$ cat src/rtl/mac_ctrl.sv
// mac_ctrl: job sequencer for the 16-lane 8-bit dot-product MAC.
// Accepts a job of `len` 128-bit chunk pairs, streams them into the MAC at up
// to one per cycle, accumulates the returned sums with sticky saturation and
// presents the accumulator plus a shifted, clamped 8-bit pixel on a
// valid/ready result port.
module mac_ctrl #(
    parameter int ACC_W   = 32,
    parameter int CNT_W   = 8,
    parameter int MAC_LAT = 2
) (
    input  logic             clk,
    input  logic             rst_n,
    input  logic             start,
    input  logic [CNT_W-1:0] len,
    input  logic [4:0]       shift,
    output logic             busy,
    input  logic             chunk_valid,
    output logic             chunk_ready,
    input  logic [127:0]     pixels_in,
    input  logic [127:0]     weights_in,
    output logic [127:0]     mac_pixels,
    output logic [127:0]     mac_weights,
    input  logic [19:0]      mac_sum,
    output logic             res_valid,
    input  logic             res_ready,
    output logic [ACC_W-1:0] res_acc,
    output logic [7:0]       res_pix
);

    typedef enum logic [1:0] {
        IDLE  = 2'd0,
        RUN   = 2'd1,
        DRAIN = 2'd2,
        DONE  = 2'd3
    } state_t;

    // All delay-line stages except the output stage; once these are clear
    // the sum leaving the line this cycle is the last one in flight.
    localparam logic [MAC_LAT-1:0] PIPE_LOW = {MAC_LAT{1'b1}} >> 1;

    state_t             state_reg;
    logic [CNT_W-1:0]   len_reg;
    logic [CNT_W-1:0]   issued_reg;
    logic [4:0]         shift_reg;
    logic               busy_reg;
    logic               chunk_ready_reg;
    logic               res_valid_reg;
    logic [ACC_W-1:0]   acc_reg;
    logic [127:0]       mac_pixels_reg;
    logic [127:0]       mac_weights_reg;
    logic [MAC_LAT-1:0] vld_pipe_reg;
    logic [MAC_LAT-1:0] vld_pipe_next;

    logic               accept;
    logic               last_accept;
    logic               pipe_out;
    logic               pipe_drained;
    logic [ACC_W:0]     acc_sum;
    logic [ACC_W-1:0]   acc_shifted;

    // A chunk moves only in RUN while the controller still wants one.
    assign accept      = (state_reg == RUN) && chunk_valid && chunk_ready_reg;
    assign last_accept = accept && (issued_reg == (len_reg - CNT_W'(1)));

    // Valid delay line: stage 0 records this cycle's accept, the others shift.
    assign vld_pipe_next[0] = accept;
    genvar gi;
    generate
        for (gi = 1; gi < MAC_LAT; gi++) begin : g_vld_pipe
            assign vld_pipe_next[gi] = vld_pipe_reg[gi-1];
        end
    endgenerate

    assign pipe_out     = vld_pipe_reg[MAC_LAT-1];
    assign pipe_drained = (vld_pipe_reg & PIPE_LOW) == '0;

    // One extra bit catches the carry so overflow clamps instead of wrapping.
    assign acc_sum = {1'b0, acc_reg} + {{(ACC_W-19){1'b0}}, mac_sum};

    // Job sequencing: state, latched job parameters and registered handshakes.
    always_ff @(posedge clk or negedge rst_n) begin
        if (!rst_n) begin
            state_reg       <= IDLE;
            len_reg         <= '0;
            issued_reg      <= '0;
            shift_reg       <= '0;
            busy_reg        <= 1'b0;
            chunk_ready_reg <= 1'b0;
            res_valid_reg   <= 1'b0;
        end else begin
            case (state_reg)
                IDLE: begin
                    if (start) begin
                        shift_reg <= shift;
                        busy_reg  <= 1'b1;
                        if (len != '0) begin
                            len_reg         <= len;
                            issued_reg      <= '0;
                            chunk_ready_reg <= 1'b1;
                            state_reg       <= RUN;
                        end else begin
                            // Nothing to compute: the cleared accumulator is the result.
                            res_valid_reg <= 1'b1;
                            state_reg     <= DONE;
                        end
                    end
                end
                RUN: begin
                    if (accept) begin
                        issued_reg <= issued_reg + CNT_W'(1);
                        if (last_accept) begin
                            chunk_ready_reg <= 1'b0;
                            state_reg       <= DRAIN;
                        end
                    end
                end
                DRAIN: begin
                    // Leave on the same edge that folds in the final sum.
                    if (pipe_drained) begin
                        res_valid_reg <= 1'b1;
                        state_reg     <= DONE;
                    end
                end
                DONE: begin
                    if (res_ready) begin
                        res_valid_reg <= 1'b0;
                        busy_reg      <= 1'b0;
                        state_reg     <= IDLE;
                    end
                end
                default: begin
                    state_reg <= IDLE;
                end
            endcase
        end
    end

    // Operand registers toward the MAC; they hold between accepts.
    always_ff @(posedge clk or negedge rst_n) begin
        if (!rst_n) begin
            mac_pixels_reg  <= '0;
            mac_weights_reg <= '0;
        end else if (accept) begin
            mac_pixels_reg  <= pixels_in;
            mac_weights_reg <= weights_in;
        end
    end

    // Valid delay line tracking which MAC outputs belong to accepted chunks.
    always_ff @(posedge clk or negedge rst_n) begin
        if (!rst_n) begin
            vld_pipe_reg <= '0;
        end else begin
            vld_pipe_reg <= vld_pipe_next;
        end
    end

    // Accumulator: cleared on job start, adds each valid MAC sum, sticks at max.
    always_ff @(posedge clk or negedge rst_n) begin
        if (!rst_n) begin
            acc_reg <= '0;
        end else if ((state_reg == IDLE) && start) begin
            acc_reg <= '0;
        end else if (pipe_out) begin
            acc_reg <= acc_sum[ACC_W] ? {ACC_W{1'b1}} : acc_sum[ACC_W-1:0];
        end
    end

    // Output pixel: shifted accumulator clamped to 8 bits.
    assign acc_shifted = acc_reg >> shift_reg;
    assign res_pix     = (acc_shifted > ACC_W'(255)) ? 8'hFF : acc_shifted[7:0];

    assign busy        = busy_reg;
    assign chunk_ready = chunk_ready_reg;
    assign res_valid   = res_valid_reg;
    assign res_acc     = acc_reg;
    assign mac_pixels  = mac_pixels_reg;
    assign mac_weights = mac_weights_reg;

endmodule
$ cat config.mk
export PLATFORM = asap7
export DESIGN_NAME = mac_ctrl
export DESIGN_NICKNAME = d
export VERILOG_FILES = /design/src/rtl/mac_ctrl.sv
export SDC_FILE = /design/constraint.sdc
export NUM_CORES = 1
export LEC_CHECK = 0
export ABC_AREA = 1
export BUFFER_PORTS_ARGS = -buffer_cell BUFx2_ASAP7_75t_R
export CAP_MARGIN = 20
export CORE_ASPECT_RATIO = 0.8
export CORE_MARGIN = 0.5
export CORE_UTILIZATION = 30
export CORNER = BC
export CTS_CLUSTER_DIAMETER = 40
export CTS_CLUSTER_SIZE = 10
export DETAILED_ROUTE_END_ITERATION = 10
export SLEW_MARGIN = 20
export SYNTH_ARGS = -nofsm -noshare
export SYNTH_HDL_FRONTEND = slang
export SYNTH_SLANG_ARGS = --single-unit
$ cat constraint.sdc
# times in ps, capacitances in fF
create_clock -name clk -period 240 [get_ports clk]
set_input_delay 12 -clock clk [delete_from_list [all_inputs] [get_ports clk]]
set_output_delay 12 -clock clk [all_outputs]
set_load 2 [all_outputs]
Word-level counts from Yosys, hierarchy flattened
Index checks and enable logic that the tools add are counted.

operators by class
  shift operators = 1
  add/sub/neg operators = 3
  equality and inequality tests = 11
  multiplexer cells = 27
  $lt $le $gt $ge = 1
  reductions and logical operators = 18

operators with widths
  kind                                                                              count
  32-bit 2-to-1 mux                                                                 3
  32-bit by 20-bit adder with 33-bit output                                         1
  32-bit by 8-bit greater-than comparator with 1-bit output, second input constant  1
  8-bit 2-to-1 mux                                                                  4
  32-bit by 5-bit right shift with 32-bit output                                    1
  8-bit case mux with 2 select lines                                                1
  5-bit AND reduction                                                               3
  2-bit != test, second input constant                                              7
  2-bit 2-to-1 mux                                                                  6
  1-bit 2-to-1 mux                                                                  9
  8-bit by 1-bit adder with 8-bit output, second input constant                     1
  8-bit == test                                                                     1
  2-bit case mux with 4 select lines                                                1
  8-bit nonzero test                                                                1
  8-bit by 1-bit subtractor with 8-bit output, second input constant                1
  3-bit AND reduction                                                               2
  2-bit nonzero test                                                                3
  2-bit == test, second input constant                                              2
  1-bit logical AND                                                                 4
  2-bit zero test                                                                   2
  1-bit case mux with 2 select lines                                                2
  4-bit AND reduction                                                               1
  1-bit case mux with 3 select lines                                                1
  3-bit nonzero test                                                                1
  2 further kinds                                                                   2

word-level totals
  flip-flop bits (word level) = 316

Depth between registers and ports, before layout
Gate-level depths: netlist of the first run.

  depth after elaboration = 7
  depth in mapped cells = 15

Worst setup path after synthesis of the first run
No wires, ideal clock.

  path type = reg-to-reg
  from = reg acc_reg[0] (netlist: res_acc[0])
  to = reg acc_reg[22] (netlist: res_acc[22])
  period minus slack after synthesis = 275.0 ps
  cell stages (with the launch flop) = 15
  data arrival time = 259.6 ps
  path slack = -35.0 ps
  cell sequence = DFFASRHQNx1 INVx1 NAND2x1 FAx1 INVx1 NOR2x1 OAI21x1 NOR2x2 NAND2x2 NAND2x2 NAND2x2 AOI21x1 BUFx6f AOI21x1 OAI21x1

between the ends
  word-level cells in the longest chain between the ends = 4

ends and longest elaborated chain
  element                                    RTL line  source
  start: declaration                         48        logic [ACC_W-1:0] acc_reg;
  start signal: assignment                   165       acc_reg <= acc_sum[ACC_W] ? {ACC_W{1'b1}} : acc_sum[ACC_W-1:0];
  32-bit by 20-bit adder with 33-bit output  78        assign acc_sum = {1'b0, acc_reg} + {{(ACC_W-19){1'b0}}, mac_sum};
  32-bit 2-to-1 mux                          165
  32-bit 2-to-1 mux                          164       end else if (pipe_out) begin
  32-bit 2-to-1 mux                          162       end else if ((state_reg == IDLE) && start) begin

No other way between the ends. The select of a mux whose other input is x is not followed.
A chain may end at the register's enable or synchronous reset.

Worst setup path after layout of the first run
  from = reg shift_reg[0]
  to = out res_pix[0]

between the ends
  word-level cells in the longest chain between the ends = 3

ends and longest elaborated chain
  element                                                    RTL line  source
  start: declaration                                         44        logic [4:0] shift_reg;
  start signal: assignment                                   94        shift_reg <= shift;
  32-bit by 5-bit right shift with 32-bit output *           170       assign acc_shifted = acc_reg >> shift_reg;
  32-bit by 8-bit greater-than comparator with 1-bit output  171       assign res_pix = (acc_shifted > ACC_W'(255)) ? 8'hFF : acc_shifted[7:0];
  8-bit 2-to-1 mux *                                         171
  end: declaration                                           27        output logic [7:0] res_pix

Mark *: on every way between the ends. The rest lies on a longest branch, timed or not.

==> out/metrics.cfg, run 1 <==
[grt]
grt_max_degree = 100
grt_pass1_wl_um = 13500
grt_usage_pct = 10.7
grt_pass1_vias = 25158
grt-ovfl-total = 0

[routing]
wl_m4_um = 1240
first_iter_violations = 495
drc = 0
drtAntennaViolNets = 0
wirelength_m2_um = 3180
vias_per_cell = 6.31
drt-wirelength-per-cell_um = 2.09
wl_um = 9650
vias = 29074
first_pass_iters = 4
wl_m3_um = 4790

[floorplan]
die_x_um = 35.1
coreArea_um2 = 919
dieArea_um2 = 991
ios = 593
rows = 100
die_h_um = 28.3
start_util_pct = 30.3

[logic_synthesis]
synth_flop_cell = DFFASRHQNx1
yosys.area_share.simple_pct = 21.8
synth_top_area_cell = DFFASRHQNx1
ys_seq_area_share_pct = 43.0
synthTopCellsByArea = DFFASRHQNx1 43%, AO21x1 9.7%, AND3x1 9.0%, OAI21x1 6.0%, INVx1 5.7%
synthAdderAreaFrac_pct = 0.167
synth_comb_area_leader = compound AO/OA/AOI/OAI gates
synthCells = 2139
ys_async_sr_fraction_pct = 100
synth_compound_area_share_pct = 22.3
yosysUniqueCellTypes = 48
yosys.area_share.xor_xnor_pct = 2.33
yosysWarnings = 1
netlist_area_um2 = 279
syn_area_per_cell_um2 = 0.130
synth_top_area_share_pct = 43.0
ys_ff_latch = 316

[clock_tree]
ctsRootBufferMaster = BUFx8
cts_buffers = 37
cts_tree = built
ctsLongestPathBuffers = 3
htree_levels = 2
clock-sinks = 316
clk_pin_slew_ps = 9
insertion_delay_ps = 73

[worst_setup_path]
timing.rr.start = res_acc[21]
path_max_fanout = 14
crit_path_start_kind = register
r2r_cells = 11
rrSetupSlack_ps = -21
crit_required_ps = 228
critPathKind = register to primary output
cp.arrival_ps = 337
r2r_end = res_acc[19]
end_kind = primary output

[sta]
period_needed_ps = 349
hold_slack_ps = 2.90
skew_ps = 8.38
setup_viol = 41
layout_setup_ws_ps = -109
rsz0062_at_grt = true
slew_viol_final = 0
tightestPinTransition_ps = 260
max_freq_mhz = 2860
max-slew-margin-rel_pct = 18.9
hold_viol_final = 0
timing.final.crit_share_pct = 145

[placed_design]
gp_congestion = 0.581
hpwl_um = 6450
pre_cts_slack_ps = -35.3
port_buffers = 592
place_area_um2 = 358

[power_and_ir_drop]
seqPwrFrac_pct = 21.8
power_mw = 15.8
swShare_pct = 40.5
power.density_nw_per_um2 = 34500
p_sw_mw = 6.40
comb_power_share_pct = 63.9
power_leakage_nw = 259
peakVddDrop_v = 0.0143
power.internal_mw = 9.40
p_clk_share_pct = 14.3

[finish]
design_area_um2 = 458
final_layout_size_suffix_gt1_share_pct = 51.3
area_growth_pct = 64.4
antenna_cells = 0
final_nets = 4653

[status]
outcome = finished with violations
violations = negative setup slack

[worst_hold_path]
hp-class = primary input to register
hold_start = len[4]
whs_endpoint = len_reg[4]
min_path_cells = 6

[flow_run]
cap_violations = 0

power groups by stage:
stage / Combinational (mW) / Sequential (mW) / Clock, mW
after floorplan: 5.72 / 3.43 / 0
after global placement: 8.12 / 3.46 / 0
after detailed placement: 8.12 / 3.47 / 0
after CTS: 9.27 / 3.44 / 2.28
after global routing: 10.5 / 3.48 / 2.35
final: 10.1 / 3.45 / 2.26
per-stage QoR:
step,cells,util [%],TNS [ps]
after floorplan,2454,-,-556
after global placement,3424,38.9,-534
after detailed placement,3424,38.9,-527
after CTS,4188,46.3,-1188
after global routing,4611,49.9,-1629
final,4611,49.9,-1225
cells by family (layout without fill, tap and decap cells):
family	after synthesis	count (layout)
other cells	1	316
fa+ha+maj	3	3
buf+inv	528	2434
compound gates	608	608
xor+xnor	40	40
simple gates	643	643
flops	316	316
worst max-delay path by stage:
stage,from,end,slack (ps)
CTS,shift_reg[0],res_pix[0],-109
floorplan,res_acc[0],res_acc[22],-27
global placement,shift_reg[0],res_pix[5],-35
detailed placement,shift_reg[0],res_pix[5],-35
finish,shift_reg[0],res_pix[0],-109
global route,shift_reg[0],res_pix[2],-124
layer usage:
layer  GRT usage, %  part of all wire [%]
M7                0                     0
M6                0                 0.010
M5             2.95                   4.5
M4             4.82                    13
M3             21.5                    50
M2             23.4                    33
cell usage after synthesis (19+ instances only):
library cell,number
BUFx2,111
AOI21x1,120
OAI21x1,143
NOR2x1,88
INVx1,362
AND3x1,286
AND2x2,46
AO21x1,308
NAND3x1,19
DFFASRHQNx1,316
INVx2,21
NAND2x1,161
cell type report:
type                            count  area, µm²
Fill cell                        4318        460
Timing Repair Buffer             2004        155
Multi-Input combinational cell   1294        132
Sequential cell                   316        120
Inverter                          389       17.8
Tie cell                          316       13.8
Clock buffer                       38       11.5
Tap cell                          251       7.32
Clock inverter                      3      0.889
what timing repair did:
item | 4_1_cts | 5_1_grt
hold buffers | 699 | 404
hold endpoints to repair | 551 | 118
pin swaps | 31 | 34
setup buffers | 22 | 17
gates cloned | 3 | 1
setup endpoints to repair | 39 | 142
cell usage in the layout, fill, tap and decap left out, types with 3 or more instances in the layout:
cell type    synthesis  final
BUFx2              111   1685
NAND3x2              8      8
TIEHIx1              1    316
AND2x4               2      8
AOI211x1             3      3
BUFx3               12    260
BUFx8                1      7
XNOR2x2             17     17
XNOR2x1              4      4
BUFx6f               7     46
INVx3                3      4
DFFASRHQNx1        316    316
INVx2               21     26
BUFx16f              0     34
OA21x2              17     17
NOR2x1              88     84
INVx1              362    355
OA22x2               7      7
AOI22x1              3      3
NAND2x1            161    144
AND3x1             286    286
OR3x1                3      3
XOR2x2              17     17
NAND2x2             10     27
OAI22x1              3      3
NOR2x2               5      9
OAI21x1            143    143
BUFx12f              0      9
NOR3x1               6      6
AO21x1             308    308
AND2x2              46     40
AOI21x1            120    120
NAND3x1             19     19
AND4x1               3      3
critical path, stage by stage (launching register included):
cell and delay, ps:
DFFASRHQNx1 41, BUFx6f 20, BUFx12f 17, BUFx12f 19, NAND2x1 12, AND3x1 24
OAI21x1 10, NAND2x1 14, NAND2x1 10, NOR3x1 12, NOR2x1 10, OAI21x1 18
BUFx6f 23, NAND3x2 7, BUFx3 15
Power figures use the tool's default switching activity.
==> run 2, diff against run 1 <==
- RECOVER_POWER: not set -> 50
==> out/metrics.cfg, run 2 (synthesized netlist as in run 1, its figures left out) <==
[routing]
wl_m4_um = 1240
drtAntennaViolNets = 0
drc = 0
first_iter_violations = 566
wl_m3_um = 4780
first_pass_iters = 5
drt-wirelength-per-cell_um = 2.09
vias_per_cell = 6.34
wl_um = 9650
vias = 29213
wirelength_m2_um = 3190

[worst_setup_path]
max_stage_delay_ps = 41
cp_common_cell = NAND2x1
end_kind = primary output
crit_required_ps = 228
cp_num_cells = 14
r2r_cells = 11
r2r_end = res_acc[19]
rrSetupSlack_ps = -21
cp_slowest_cell = DFFASRHQNx1
crit_family = buffers and inverters
crit_buf_inv = 5
crit_path_start_kind = register
timing.rr.start = res_acc[21]
path_cells = BUFx6f > BUFx12f > BUFx12f > NAND2x1 > AND3x1 > OAI21x1 > NAND2x1 > NAND2x1 > NOR3x1 > NOR2x1 > OAI21x1 > BUFx6f > NAND3x2 > BUFx3
path_max_fanout = 14
cp.arrival_ps = 336
critPathKind = register to primary output

[floorplan]
ios = 593
dieArea_um2 = 991
coreArea_um2 = 919
rows = 100
start_util_pct = 30.3
die_x_um = 35.1
die_h_um = 28.3

[finish]
final_common_cell = BUFx2
final_layout_size_suffix_gt1_share_pct = 51.3
design_area_um2 = 458
area_growth_pct = 64.2
antenna_cells = 0
final_nets = 4653
layout_common_cells = 1699 x BUFx2, 355 x INVx1, 316 x DFFASRHQNx1, 316 x TIEHIx1, 308 x AO21x1
final_cells = 4611

[power_and_ir_drop]
seqPwrFrac_pct = 21.8
peakVddDrop_v = 0.0143
power.density_nw_per_um2 = 34500
p_clk_share_pct = 14.3
p_sw_mw = 6.40
power_leakage_nw = 259
comb_power_share_pct = 63.9
power.internal_mw = 9.40
swShare_pct = 40.5

[sta]
timing.final.crit_share_pct = 145
rsz0062_at_grt = true
layout_setup_ws_ps = -108
tightestPinTransition_ps = 344
slew_viol_final = 25
skew_ps = 8.10
period_needed_ps = 348
setup_viol = 39
max_freq_mhz = 2880
hold_viol_final = 0
max-slew-margin-rel_pct = -7.59

[worst_hold_path]
hold_start = len[4]
whs_endpoint = len_reg[4]
hp-class = primary input to register
min_path_cells = 6

[clock_tree]
htree_levels = 2
clock-sinks = 316
cts_buffers = 37
ctsRootBufferMaster = BUFx8
clk_pin_slew_ps = 9
insertion_delay_ps = 73
ctsLongestPathBuffers = 3
cts_tree = built

[placed_design]
gp_congestion = 0.581
pre_cts_slack_ps = -35.3
place_area_um2 = 358
post-place-cells = 3424
port_buffers = 592
hpwl_um = 6450

[grt]
grt-ovfl-total = 0
grt_pass1_vias = 25158
grt_max_degree = 100
grt_usage_pct = 10.7
grt_pass1_wl_um = 13500

[status]
outcome = finished with violations
violations = max-slew violations, negative setup slack

[flow_run]
cap_violations = 0

==> run 2: cell type report <==
| type | instances | area, µm² |
|---|---|---|
| Fill cell | 4331 | 461 |
| Timing Repair Buffer | 2004 | 155 |
| Multi-Input combinational cell | 1294 | 132 |
| Sequential cell | 316 | 120 |
| Inverter | 389 | 17.8 |
| Tie cell | 316 | 13.8 |
| Clock buffer | 38 | 11.5 |
| Tap cell | 251 | 7.32 |
| Clock inverter | 3 | 0.889 |
==> run 2: worst reg2reg max path, delay by kind of cell, from the launching register on <==
family	cells	stage delay [ps]
flip-flops	1	60
buffers and inverters	4	71
AO/OA/AOI/OAI	4	71
AND/OR/NAND/NOR	3	41
==> run 2: repair_timing <==
item	CTS	global route
endpoints found under the hold margin	551	118
hold buffers	699	404
endpoints found under the setup margin	39	142
setup buffers	22	17
gates cloned	3	1
pin swaps	31	34
==> run 2: how the worst max path moves through the flow <==
| stage | startpoint | to | slack, ps |
|---|---|---|---|
| 5_1_grt | shift_reg[0] | res_pix[2] | -124 |
| 2_1_floorplan | res_acc[0] | res_acc[22] | -27 |
| 4_1_cts | shift_reg[0] | res_pix[0] | -109 |
| 3_3_place_gp | shift_reg[0] | res_pix[5] | -35 |
| 3_5_place_dp | shift_reg[0] | res_pix[5] | -35 |
| 6_report | shift_reg[0] | res_pix[0] | -108 |
==> run 2: metal layers <==
metal  track usage [%]  vias to the layer above  part of all wire [%]
M1                   -                    10957                     -
M2                23.4                    15527                    33
M3                21.5                     2212                    50
M4                4.82                      497                    13
M5                2.95                       14                   4.6
M6                   0                        6                 0.021
M7                   0                        -                     0
==> run 2: power groups by stage <==
| stage | Sequential [mW] | Clock [mW] | Combinational (mW) |
|---|---|---|---|
| after floorplan | 3.43 | 0 | 5.72 |
| after global placement | 3.46 | 0 | 8.12 |
| after detailed placement | 3.47 | 0 | 8.12 |
| after CTS | 3.44 | 2.28 | 9.27 |
| after global routing | 3.48 | 2.35 | 10.5 |
| final | 3.45 | 2.26 | 10.1 |
==> run 2: per-stage QoR <==
stage                     hold WS [ps]  TNS, ps  total power, mW  util, %
after global routing            0.0284    -1629             16.3     49.8
final                             2.80    -1213             15.8     49.8
after CTS                        -41.3    -1188             15.0     46.3
after floorplan                  -4.90     -556             9.15        -
after global placement            15.1     -534             11.6     38.9
after detailed placement          14.8     -527             11.6     38.9
==> run 3, diff against run 2 <==
- GPL_TIMING_DRIVEN: not set -> 0
- clock period: 240 -> 410 ps (I/O delays scaled with it)
==> out/metrics.cfg, run 3 (synthesized netlist as in run 1, its figures left out) <==
[status]
outcome = finished with violations
violations = max-slew violations

[floorplan]
ios = 593
coreArea_um2 = 919
start_util_pct = 30.3
rows = 100
dieArea_um2 = 991
die_h_um = 28.3
die_x_um = 35.1

[worst_setup_path]
cp.arrival_ps = 348
crit_path_start_kind = register
crit_required_ps = 390
end_kind = primary output
critPathKind = register to primary output
path_max_fanout = 10

[placed_design]
gp_congestion = 0.593
port_buffers = 592
hpwl_um = 6610

[grt]
grt_pass1_wl_um = 13200
grt_max_degree = 88
grt-ovfl-total = 0
grt_pass1_vias = 24322
grt_usage_pct = 10.5

[sta]
rsz0062_at_grt = false
timing.final.crit_share_pct = 89.8
hold_viol_final = 0
max-slew-margin-rel_pct = -24.2
period_needed_ps = 368
slew_viol_final = 112
max_freq_mhz = 2720
tns_ps = 0
setup_viol = 0
tightestPinTransition_ps = 397
skew_ps = 7.52

[clock_tree]
htree_levels = 2
cts_tree = built
clock-sinks = 316
ctsRootBufferMaster = BUFx8
clk_pin_slew_ps = 10
insertion_delay_ps = 73
cts_buffers = 37
ctsLongestPathBuffers = 3

[power_and_ir_drop]
swShare_pct = 42.3
power_leakage_nw = 226
power.internal_mw = 4.86
comb_power_share_pct = 60.2
power_mw = 8.41
power.density_nw_per_um2 = 19700
p_clk_share_pct = 15.7
p_sw_mw = 3.55
seqPwrFrac_pct = 24.0
peakVddDrop_v = 0.00744

[finish]
layout_common_cells = 1686 x BUFx2, 362 x INVx1, 316 x DFFASRHQNx1, 316 x TIEHIx1, 308 x AO21x1
final_nets = 4364
final_common_cell = BUFx2
antenna_cells = 0
area_growth_pct = 53.2
nFillCells = 4496
final_layout_size_suffix_gt1_share_pct = 47.1

[routing]
drc = 0
wl_m4_um = 1140
wl_um = 9280
vias = 27625
vias_per_cell = 6.39
wirelength_m2_um = 3240
first_iter_violations = 446
drtAntennaViolNets = 0
drt-wirelength-per-cell_um = 2.15
first_pass_iters = 4
wl_m3_um = 4440

[flow_run]
cap_violations = 0

[worst_hold_path]
hp-class = primary input to register

run 3: timing repair:
action | 4_1_cts | 5_1_grt
hold buffers | 671 | 310
hold endpoints to repair | 381 | 121
setup buffers | 0 | 0
run 3: layer usage:
metal | global-route usage, % | vias to the layer above | part of all wire, %
M6 | 0 | 2 | 0.011
M7 | 0 | - | 0
M2 | 23.7 | 14599 | 35
M3 | 20.8 | 2139 | 48
M5 | 3.12 | 10 | 4.9
M1 | - | 10382 | -
M4 | 4.17 | 493 | 12
run 3: through the flow:
stage / worst slack, ps / cell area (µm²) / util, % / hold WS (ps) / std cells
4_1_cts: 39.8 / 405 / 44.1 / -35.0 / 4012
2_1_floorplan: 135 / 292 / - / 3.60 / 2454
5_1_grt: 23.6 / 427 / 46.5 / 0.255 / 4322
6_report: 41.9 / 427 / 46.5 / 4.15 / 4322
3_3_place_gp: -44.0 / 343 / 37.3 / 35.8 / 3297
3_5_place_dp: 104 / 344 / 37.5 / 36.1 / 3300
run 3: worst paths after layout:
check	endpoint	slack, ps	from	depth (start not counted)
setup reg to reg	res_acc[16]	99	res_acc[0]	14
setup / recovery	res_pix[1]	42	shift_reg[1]	14
hold reg to reg	vld_pipe_reg[1]	36	vld_pipe_reg[0]	1
min in group asynchronous	mac_weights[51]	45	rst_n	6
hold / removal	res_acc[6]	4	mac_sum[6]	5
max in group asynchronous	mac_pixels[62]	241	rst_n	6
run 3: power by group through the flow:
stage	registers [mW]	clock network (mW)	logic, mW
floorplan	2.01	0	3.35
global placement	2.04	0	4.42
detailed placement	2.03	0	4.43
CTS	2.01	1.34	4.93
global route	2.04	1.38	5.27
finish	2.02	1.32	5.07
run 3: critical path, cell delays in order (launching register included):
cell and delay [ps]:
DFFASRHQNx1 41, BUFx4f 21, INVx2 12, BUFx4f 22
BUFx3 27, AOI21x1 12, OAI21x1 12, NAND2x1 11
NAND3x1 15, NOR3x1 14, NOR2x1 10, OAI21x1 9
BUFx6f 23, NAND3x2 11, BUFx2 19
run 3: cell type report:
cell class / instances / area, µm² / share of cell area (%)
buffer: 139 / 11.3 / 2.64
timing repair buffer: 1576 / 115 / 26.9
inverter: 389 / 17.6 / 4.11
multi-input combinational: 1294 / 130 / 30.5
tie: 316 / 13.8 / 3.24
tap: 251 / 7.32 / 1.71
clock buffer: 38 / 11.5 / 2.68
sequential: 316 / 120 / 28.0
clock inverter: 3 / 0.889 / 0.208
